[config.mk]
export PLATFORM = ihp-sg13g2
export DESIGN_NAME = clint_timer
export DESIGN_NICKNAME = d
export VERILOG_FILES = /design/src/rtl/clint_timer.sv
export SDC_FILE = /design/constraint.sdc
export NUM_CORES = 1
export LEC_CHECK = 0
export BUFFER_PORTS_ARGS = -buffer_cell sg13g2_buf_2
export CORE_AREA = 18 18 255 258
export DETAILED_ROUTE_END_ITERATION = 7
export DIE_AREA = 0 0 273 276
export MAX_ROUTING_LAYER = Metal4
export PLACE_DENSITY = 0.56
export SYNTH_ARGS = -nofsm -noshare
export SYNTH_HDL_FRONTEND = slang
export SYNTH_SLANG_ARGS = --single-unit
[constraint.sdc]
create_clock -name clk -period 6.1 [get_ports clk]
set_clock_uncertainty 0.15 [all_clocks]
set_input_delay 0.305 -clock clk [delete_from_list [all_inputs] [get_ports clk]]
set_output_delay 0.305 -clock clk [all_outputs]
set_load 0.02 [all_outputs]
[src/rtl/clint_timer.sv]
// Machine timer/interrupt source: 64-bit mtime/mtimecmp on a word bus, with a prescaled tick.
// Optional msip software-interrupt register is built only when CLINT_MSIP_EN is defined.
module clint_timer #(
  parameter int PRESCALE_DIV = 1
) (
  input  logic        clk,
  input  logic        rst_n,
  input  logic        halt,
  input  logic        bus_req,
  input  logic        bus_we,
  input  logic [15:0] bus_addr,
  input  logic [31:0] bus_wdata,
  output logic [31:0] bus_rdata,
  output logic        bus_ack,
  output logic        timer_int_raw,
  output logic        sw_int_raw
);

  localparam logic [15:0] PRESC_LAST = 16'(PRESCALE_DIV - 1);

  localparam logic [15:0] ADDR_MSIP    = 16'h0000;
  localparam logic [15:0] ADDR_CMP_LO  = 16'h4000;
  localparam logic [15:0] ADDR_CMP_HI  = 16'h4004;
  localparam logic [15:0] ADDR_TIME_LO = 16'hBFF8;
  localparam logic [15:0] ADDR_TIME_HI = 16'hBFFC;

  logic [15:0] r_presc;
  logic [63:0] r_mtime;
  logic [63:0] r_mtimecmp;
  logic        r_timer_int;
  logic        r_ack;
  logic [31:0] r_rdata;

  logic [15:0] w_addr;
  logic        w_wr;
  logic        w_rd;
  logic        w_tick;
  logic [63:0] w_mtime_inc;
  logic [31:0] w_msip_rd;
  logic [31:0] w_rd_data;

  // Byte lanes are ignored: the window is word-addressed.
  assign w_addr      = bus_addr & 16'hFFFC;
  assign w_wr        = bus_req & bus_we;
  assign w_rd        = bus_req & ~bus_we;
  assign w_tick      = ~halt & (r_presc == PRESC_LAST);
  assign w_mtime_inc = r_mtime + 64'd1;

  always_ff @(posedge clk or negedge rst_n) begin
    if (!rst_n) begin
      r_presc <= '0;
    end else if (!halt) begin
      r_presc <= w_tick ? 16'd0 : r_presc + 16'd1;
    end
  end

  // A half write takes priority over the tick; the tick in that cycle is dropped.
  always_ff @(posedge clk or negedge rst_n) begin
    if (!rst_n) begin
      r_mtime <= '0;
    end else if (w_wr && w_addr == ADDR_TIME_LO) begin
      r_mtime[31:0] <= bus_wdata;
    end else if (w_wr && w_addr == ADDR_TIME_HI) begin
      r_mtime[63:32] <= bus_wdata;
    end else if (w_tick) begin
      r_mtime <= w_mtime_inc;
    end
  end

  always_ff @(posedge clk or negedge rst_n) begin
    if (!rst_n) begin
      r_mtimecmp <= '1;
    end else if (w_wr && w_addr == ADDR_CMP_LO) begin
      r_mtimecmp[31:0] <= bus_wdata;
    end else if (w_wr && w_addr == ADDR_CMP_HI) begin
      r_mtimecmp[63:32] <= bus_wdata;
    end
  end

  always_ff @(posedge clk or negedge rst_n) begin
    if (!rst_n) begin
      r_timer_int <= 1'b0;
    end else begin
      r_timer_int <= (r_mtime >= r_mtimecmp);
    end
  end

`ifdef CLINT_MSIP_EN
  logic r_msip;

  always_ff @(posedge clk or negedge rst_n) begin
    if (!rst_n) begin
      r_msip <= 1'b0;
    end else if (w_wr && w_addr == ADDR_MSIP) begin
      r_msip <= bus_wdata[0];
    end
  end

  assign w_msip_rd  = {31'd0, r_msip};
  assign sw_int_raw = r_msip;
`else
  assign w_msip_rd  = 32'd0;
  assign sw_int_raw = 1'b0;
`endif

  always_comb begin
    w_rd_data = 32'd0;
    case (w_addr)
      ADDR_MSIP:    w_rd_data = w_msip_rd;
      ADDR_CMP_LO:  w_rd_data = r_mtimecmp[31:0];
      ADDR_CMP_HI:  w_rd_data = r_mtimecmp[63:32];
      ADDR_TIME_LO: w_rd_data = r_mtime[31:0];
      ADDR_TIME_HI: w_rd_data = r_mtime[63:32];
      default:      w_rd_data = 32'd0;
    endcase
  end

  // Every request is acked next cycle; rdata is non-zero only in a read's ack cycle.
  always_ff @(posedge clk or negedge rst_n) begin
    if (!rst_n) begin
      r_ack   <= 1'b0;
      r_rdata <= '0;
    end else begin
      r_ack   <= bus_req;
      r_rdata <= w_rd ? w_rd_data : 32'd0;
    end
  end

  assign bus_ack       = r_ack;
  assign bus_rdata     = r_rdata;
  assign timer_int_raw = r_timer_int;

endmodule

---- Yosys cells after proc, flatten, opt, wreduce, memory -nomap -nowiden ----
Cells that the tools add are included.
word-level totals
  logic and storage cells ................. 40
  output and inout bits ................... 35
  bits of input ports ..................... 53
  bits in registers ....................... 178
operators by class
  equality and inequality tests ........... 5
  bitwise gates (word level) .............. 7
  $lt $le $gt $ge ......................... 1
  muxes and demuxes ....................... 7
  $add $sub $neg .......................... 2
  reductions and logical operators ........ 10
operators by type and width
  kind                     count
  $mux W32                 4
  $pmux W32 S4             1
  $add A64 B1 Y64 const B  1
  $ge A64 B64 Y1           1
  $mux W64                 1
  $eq A14 B13 Y1 const B   2
  $eq A14 B14 Y1 const B   2
  $add A16 B1 Y16 const B  1
  $logic_not A16 Y1        1
  $mux W16                 1
  $reduce_and A2 Y1        3
  $logic_and A1 B1 Y1      4
  $not A1 Y1               4
  $reduce_bool A2 Y1       2
  $and A1 B1 Y1            3
  $ne A2 B2 Y1 const B     1

---- Logic depth before layout (Yosys ltp) ----
Gate-level depths: netlist (run 1).
  depth after elaboration ................. 5
  mapped depth ............................ 13
  gate-level depth less buffers ........... 8

---- Worst setup path after synthesis (run 1) ----
Ideal clock, no wire load.
  path type ............................... register to register
  start point ............................. reg r_mtime[43]
  end point ............................... reg r_mtime[63]
  cell stages (with the launch flop) ...... 12
  required time ........................... 5.826 ns
  data arrival time ....................... 1.636 ns
  setup time .............................. 0.124 ns
  period minus slack after synthesis ...... 1.910 ns
  buffers on the path ..................... 3
  setup slack ............................. 4.190 ns
  path through ............................ dfrbpq_1 > buf_16 > and4_1 > and4_1 > buf_8 > nand4_1 > nor4_1 > and2_1 > buf_1 > nand4_1 > o21ai_1 > a21oi_1
on the way
  word-level cells in the longest chain between the ends .. 3
ends and longest elaborated chain
  item                    line  text
  start, declared         28    logic [63:0] r_mtime;
  start signal, assigned  64    r_mtime[63:32] <= bus_wdata;
  start signal, assigned  66    r_mtime <= w_mtime_inc;
  $add A64 B1 Y64         47    assign w_mtime_inc = r_mtime + 64'd1;
  $mux W64                65    end else if (w_tick) begin
  $mux W32                63    end else if (w_wr && w_addr == ADDR_TIME_HI) begin
Every way passes these cells. The select of a mux whose other input is x is not followed.
A chain may end at the register's enable or synchronous reset.

---- Worst setup path in the final report (run 1) ----
  start point ............................. in bus_addr[8]
  end point ............................... reg r_mtime[10]
on the way
  word-level cells in the longest chain between the ends .. 4
  elaborated cells on any way between the ends .. 8
  those cells by class .................... eq/ne: 3; mux: 1; reduce/logical: 4
ends and longest elaborated chain
  item                                                                 line    text
  start, declared                                                      11      input logic [15:0] bus_addr,
  $eq A14 B14 Y1 (on tied branches)                                    61, 63
  $logic_and A1 B1 Y1 (on tied branches)                               61, 63
  $ne A2 B2 Y1 (no line) / $reduce_bool A2 Y1 (equally long branches)  --
  $reduce_and A2 Y1 (no line)                                          --
  end signal, assigned                                                 62      r_mtime[31:0] <= bus_wdata;
  end signal, assigned                                                 66
Parallel ways exist; a longest one is shown, timed or not.

==> run summary, run 1 <==
Via count -> 9929
Tightest Pin Transition -> 852 ps
Core Rows -> 63
Vias in the first global route -> 9869
Area leader, netlist -> dfrbpq_1
WP data arrival -> 3060 ps
Initial DRC count -> 560
Clock network fraction of design power -> 0.403
TritonCTS buffer count -> 49
CTS tree -> built
Largest net degree at the start of global routing -> 17
GP Congestion -> 0.638
Ys Warns -> 1
Share of layout cells above drive strength 1 -> 0.0919
Worst relative slew slack -> 0.660
I/O Pins -> 88
Leakage power total -> 2.26 µW
Vias per cell -> 6.66
R2r setup slk -> 3360 ps
Critical path endpoint category -> flip-flop
Max cap viols -> 0
Worst r2r src -> r_presc[0]
RSZ-0062 raised after global routing -> no
Sequential share of power -> 0.554
CP Class -> in -> reg
Clk slew on worst S/H paths -> 30 ps
Startpoint Class -> primary input
TNS Setup -> 0 ps
DIE AREA -> 75300 µm²
WL/cell -> 29.7 µm
Syn nets -> 1384
Internal power -> 2440 µW
Crit Path Max Fanout -> 8
Distinct cells, synth -> 33
Peak supply drop -> 2020 µV
Setup-failing EPs final -> 0
Ranking of synthesized cells by area -> dfrbpq_1 (45%), a21oi_1 (9.3%), o21ai_1 (6.8%)
Area after DPL -> 19700 µm²
First-pass GRT wire length -> 68.0 mm
NetSw -> 500 µW
Detail Route Antenna Nets -> 0
Antenna Cells -> 0
Post-CTS setup buffers -> 0
Total gr overflow -> 0
Switch share -> 0.170
CTS Hold Buffers Added -> 34
H-tree depth -> 5
Mapped Cells -> 1331
Logic pwr share -> 0.043
Slew Limit Fails -> 0
Flops & latches, synth -> 178
Chip height -> 276 µm
Clock Root Buffer -> buf_8
Buffers on Ports -> 84
Final WL -> 44.2 mm
Clock period minus worst slack -> 2960 ps
Area growth, synth to finish -> 11.8%
Layout Nets -> 1531
# resized after CTS -> 0
Fmax -> 338 MHz
Setup crit start -> bus_addr[8]
CP required -> 6190 ps
Yosys top cell area share -> 0.447
Die X-Extent -> 273 µm
DRC violations left -> 0
Crit share post-route -> 0.486
FF-to-FF End -> r_mtime[10]
Max-fanout violation count -> 1
Worst Reg-to-Reg Cells -> 11
Core ar. -> 56400 µm²
DRT Pass-1 Iters -> 4
N_taps -> 0
PD cells -> 135 nW/µm²
Register area share after synthesis -> 0.447
Hold Vio Cnt, Final -> 0
Gr usage total -> 0.105
TritonCTS Sinks -> 178
Worst-skew pair later-pin latency -> 370 ps
Worst min-delay path category -> in -> async
Outcome -> finished with violations
Antenna violations before repair -> 0
Initial Util -> 0.346
Clock Path Buffers -> 3
Prevailing post-synth register cell -> dfrbpq_1
HPWL after DPL -> 34.3 mm
Failing checks -> fanout limit
Mapped Area -> 19500 µm²
Final instance area -> 21800 µm²
Worst Setup EP -> r_mtime[10]
Syn_area_per_cell -> 14.6 µm²
-- layout by cell type (no fill, tap or decap), drive strengths merged, types with 3 or more instances in the layout --
cell         instances
buf                256
nand2b              31
nor3                23
a21oi              200
xor2                12
dfrbpq             178
nor4                26
nand4               32
nand2               80
and2                20
nor2b                4
nand3               47
a21o                20
nor2               122
o21ai              146
or2                 10
xnor2               37
inv                 96
dlygate4sd3         34
and4                14
a221oi               9
a22oi               77
and3                10
nand3b               3
-- worst min path at each step --
stage,slack (ps),endpoint,from,cells past startpoint
CTS,20,r_mtimecmp[49],rst_n,1
global placement,130,r_presc[15],r_presc[15],1
global route,10,r_mtimecmp[49],rst_n,1
finish,30,r_mtimecmp[49],rst_n,1
floorplan,110,r_presc[15],r_presc[15],1
detailed placement,130,r_presc[15],r_presc[15],1
-- worst max-delay path, cell delays in order --
cell and delay, ps:
buf_2 60, and4_1 150, nand3_1 110, nor4_1 650, nand3_1 550, a21oi_1 290, buf_1 200, buf_1 190
buf_1 180, buf_1 190, nand2b_1 80, a22oi_1 80
-- flip-flops by register name (all words and copies together) (netlist names) --
name	cells
r_mtime	64
r_mtimecmp	64
bus_rdata	32
r_presc	16
bus_ack	1
timer_int_raw	1
-- logic make-up (layout without fill, tap and decap cells) --
family,count (synthesis),count (layout),synth area share
buffers and inverters,227,386,0.0994
AO/OA/AOI/OAI,452,452,0.224
AND/OR/NAND/NOR,424,424,0.192
flip-flops,178,178,0.447
other,1,1,0.000372
XOR/XNOR,49,49,0.0365
-- Yosys cell counts, types with 12 or more instances --
library cell  number
a21o_1            20
a21oi_1          199
a22oi_1           77
and2_1            20
and4_1            14
buf_1             98
buf_2             16
buf_4             13
buf_8             17
dfrbpq_1         178
inv_1             82
nand2_1           80
nand2b_1          31
nand3_1           47
nand4_1           32
nor2_1           122
nor3_1            22
nor4_1            24
o21ai_1          146
xnor2_1           37
xor2_1            12
-- stage by stage --
step                      setup WS, ps  utilization  hold WS, ps  total power (µW)  instances
after detailed placement          2770        0.349          127              1760       1393
after floorplan                   4190            -          110              1710       1331
after CTS                         3160        0.387         18.0              2960       1490
final                             3140        0.387         29.9              2950       1490
after global routing              2840        0.387         11.5              3020       1490
after global placement            2860        0.349          126              1760       1393
-- power by group through the flow --
stage | Clock [µW] | Sequential [µW] | Combinational (µW)
2_1_floorplan | 0 | 1630 | 83.6
3_3_place_gp | 0 | 1640 | 112
3_5_place_dp | 0 | 1640 | 114
4_1_cts | 1200 | 1630 | 129
5_1_grt | 1250 | 1630 | 141
6_report | 1190 | 1630 | 127
-- layout make-up --
cell class / count / area (µm²)
Fill cell: 3629 / 34600
Multi-Input combinational cell: 925 / 8830
Sequential cell: 178 / 8720
Timing Repair Buffer: 241 / 2210
Clock buffer: 49 / 1500
Inverter: 82 / 446
Clock inverter: 14 / 76.2
Tie cell: 1 / 7.26
-- metal layers --
layer   track usage  share of wire  vias up  routed length (µm)
Metal1            -              -     5074                   -
Metal2        0.184           0.52     4648               22800
Metal3        0.126           0.46      207               20200
Metal4     0.000503          0.026        0                1160
Metal5            -              0        -                   0
No activity file was read; power rests on OpenSTA's default activity.
==> run 2, diff against run 1 <==
==> constraint.sdc (replaced) <==
create_clock -name clk -period 3.08 [get_ports clk]
set_clock_uncertainty 0.15 [all_clocks]
set_input_delay 0.154 -clock clk [delete_from_list [all_inputs] [get_ports clk]]
set_output_delay 0.154 -clock clk [all_outputs]
set_load 0.02 [all_outputs]
==> run summary, run 2 (synthesized netlist as in run 1, its figures left out) <==
CP max stage cell -> nand4_1
Critical path endpoint category -> flip-flop
DRT Pass-1 Iters -> 4 (unchanged)
Total gr overflow -> 0 (unchanged)
TritonCTS buffer count -> 49 (unchanged)
CTS tree -> built
Worst relative slew slack -> 0.776 (+0.116)
Area growth, synth to finish -> 12.7%
Commonest non-fill, non-tap cell in the layout -> a21oi_1
Sequential share of power -> 0.553 (about the same)
DIE AREA -> 75300 µm² (unchanged)
R2r setup slk -> 780 ps (-2580 ps)
Min Hold Slack -> 45.2 ps (+15.3 ps)
Logic pwr share -> 0.044 (about the same)
TNS Setup -> 0 ps (unchanged)
Hold Vio Cnt, Final -> 0 (unchanged)
Final instance area -> 22000 µm² (+0.82%)
Antenna Cells -> 0 (unchanged)
Failing checks -> fanout limit
PD cells -> 266 nW/µm² (+97%)
Slew Limit Fails -> 0 (unchanged)
Worst path bufs/invs -> 1 (-4)
Antenna violations before repair -> 0 (unchanged)
First-pass GRT wire length -> 69.7 mm (+2.5%)
NetSw -> 995 µW (+99%)
Core Rows -> 63 (unchanged)
Clock period minus worst slack -> 2300 ps
Cell Chain, Critical Path -> and3_1 > and4_1 > buf_1 > and4_1 > nand4_1 > nor3_1 > nand3_1 > o21ai_1 > a21oi_1
Via count -> 10200 (+2.4%)
WP data arrival -> 2390 ps (-670 ps)
CP required -> 3170 ps (-3020 ps)
I/O Pins -> 88 (unchanged)
GP Congestion -> 0.634 (-0.63%)
Worst r2r src -> r_mtime[0]
Detail Route Antenna Nets -> 0 (unchanged)
Area after DPL -> 19800 µm² (+0.66%)
Worst-skew pair later-pin latency -> 390 ps (+20 ps)
Max stage delay on crit path -> 270 ps (-380 ps)
Startpoint Class -> flip-flop
Die X-Extent -> 273 µm (unchanged)
Metal3 WL post-DR -> 20.3 mm (+0.61%)
Worst min-delay path category -> in -> async
DRT Metal2 WL -> 23.2 mm (+1.8%)
Internal power -> 4840 µW (+98%)
Max cap viols -> 0 (unchanged)
HPWL after DPL -> 34.8 mm (+1.5%)
FF-to-FF End -> r_mtime[26]
Fmax -> 435 MHz
Largest net degree at the start of global routing -> 17 (unchanged)
Overall power -> 5840 µW (+98%)
N_taps -> 0 (unchanged)
TritonCTS Sinks -> 178 (unchanged)
Critical path's top delay family -> simple AND/OR/NAND/NOR gates
Tightest Pin Transition -> 562 ps (-290 ps)
Leakage power total -> 2.25 µW (-0.39%)
Peak supply drop -> 7910 µV (+290%)
Chip height -> 276 µm (unchanged)
RSZ-0062 raised after global routing -> no
Worst Reg-to-Reg Cells -> 9 (-2)
Clock Path Buffers -> 3 (unchanged)
Crit path top cell by count -> and4_1
Clock Root Buffer -> buf_8
Layout Nets -> 1550 (+1.2%)
Initial DRC count -> 640 (+14%)
H-tree depth -> 5 (unchanged)
Gr usage total -> 0.108 (+0.00251)
# resized after CTS -> 0 (unchanged)
Setup-failing EPs final -> 0 (unchanged)
Post-CTS setup buffers -> 0 (unchanged)
Vias per cell -> 6.74 (+1.1%)
Switch share -> 0.170 (+0.000625)
Fill cell count -> 3624 (-0.14%)
Initial Util -> 0.346 (unchanged)
Buffers on Ports -> 84 (unchanged)
Outcome -> finished with violations
CP Class -> reg -> reg
Crit Path Max Fanout -> 8 (unchanged)
Vias in the first global route -> 10200 (+3.0%)
Max-fanout violation count -> 1 (unchanged)
WL Metal4 -> 1.54 mm (+33%)
Top sig layer -> Metal4
Clk slew on worst S/H paths -> 30 ps (about the same)
Clock network fraction of design power -> 0.403 (about the same)
WL/cell -> 29.9 µm (+0.81%)
Most frequent cells in the layout -> a21oi_1 (199), dfrbpq_1 (178), o21ai_1 (146), buf_1 (134), nor2_1 (122)
Crit share post-route -> 0.746
Share of layout cells above drive strength 1 -> 0.0941 (+0.00216)
DRC violations left -> 0 (unchanged)
Core ar. -> 56400 µm² (unchanged)
Final WL -> 45.1 mm (+2.1%)
run 2: layer usage:
metal	GRT usage	up-vias
Metal1	-	5110
Metal5	-	-
Metal4	0.00134	0
Metal3	0.130	274
Metal2	0.187	4783
run 2: final cells by class:
type	instances	area [µm²]	area share
clock inverter	14	76.2	0.00347
clock buffer	49	1500	0.0685
inverter	82	446	0.0203
tie	1	7.26	0.000330
sequential	178	8720	0.397
multi-input combinational	925	8830	0.402
timing repair buffer	260	2390	0.109
run 2: repair_timing:
item	in CTS	in global routing
setup endpoints to repair	0	0
endpoints found under the hold margin	137	0
hold buffers	37	0
run 2: how the worst max path moves through the flow:
| stage | cells after the start | to | startpoint | slack (ps) |
|---|---|---|---|---|
| 2_1_floorplan | 11 | r_mtime[63] | r_mtime[43] | 1170 |
| 3_3_place_gp | 12 | r_mtime[56] | bus_addr[8] | 680 |
| 3_5_place_dp | 12 | r_mtime[56] | bus_addr[8] | 630 |
| 4_1_cts | 9 | r_mtime[26] | r_mtime[0] | 800 |
| 5_1_grt | 9 | r_mtime[26] | r_mtime[0] | 590 |
| 6_report | 9 | r_mtime[26] | r_mtime[0] | 780 |
run 2: power by group through the flow:
stage	Sequential [µW]	Clock, µW	Combinational, µW
2_1_floorplan	3230	0	165
3_3_place_gp	3250	0	224
3_5_place_dp	3260	0	228
4_1_cts	3230	2360	258
5_1_grt	3240	2470	287
6_report	3230	2350	256
run 2: metrics by stage:
step                       util  cells  setup WS (ps)
after global placement    0.351   1409            676
final                     0.390   1509            782
after floorplan               -   1331           1170
after global routing      0.390   1509            591
after CTS                 0.390   1509            800
after detailed placement  0.351   1409            628
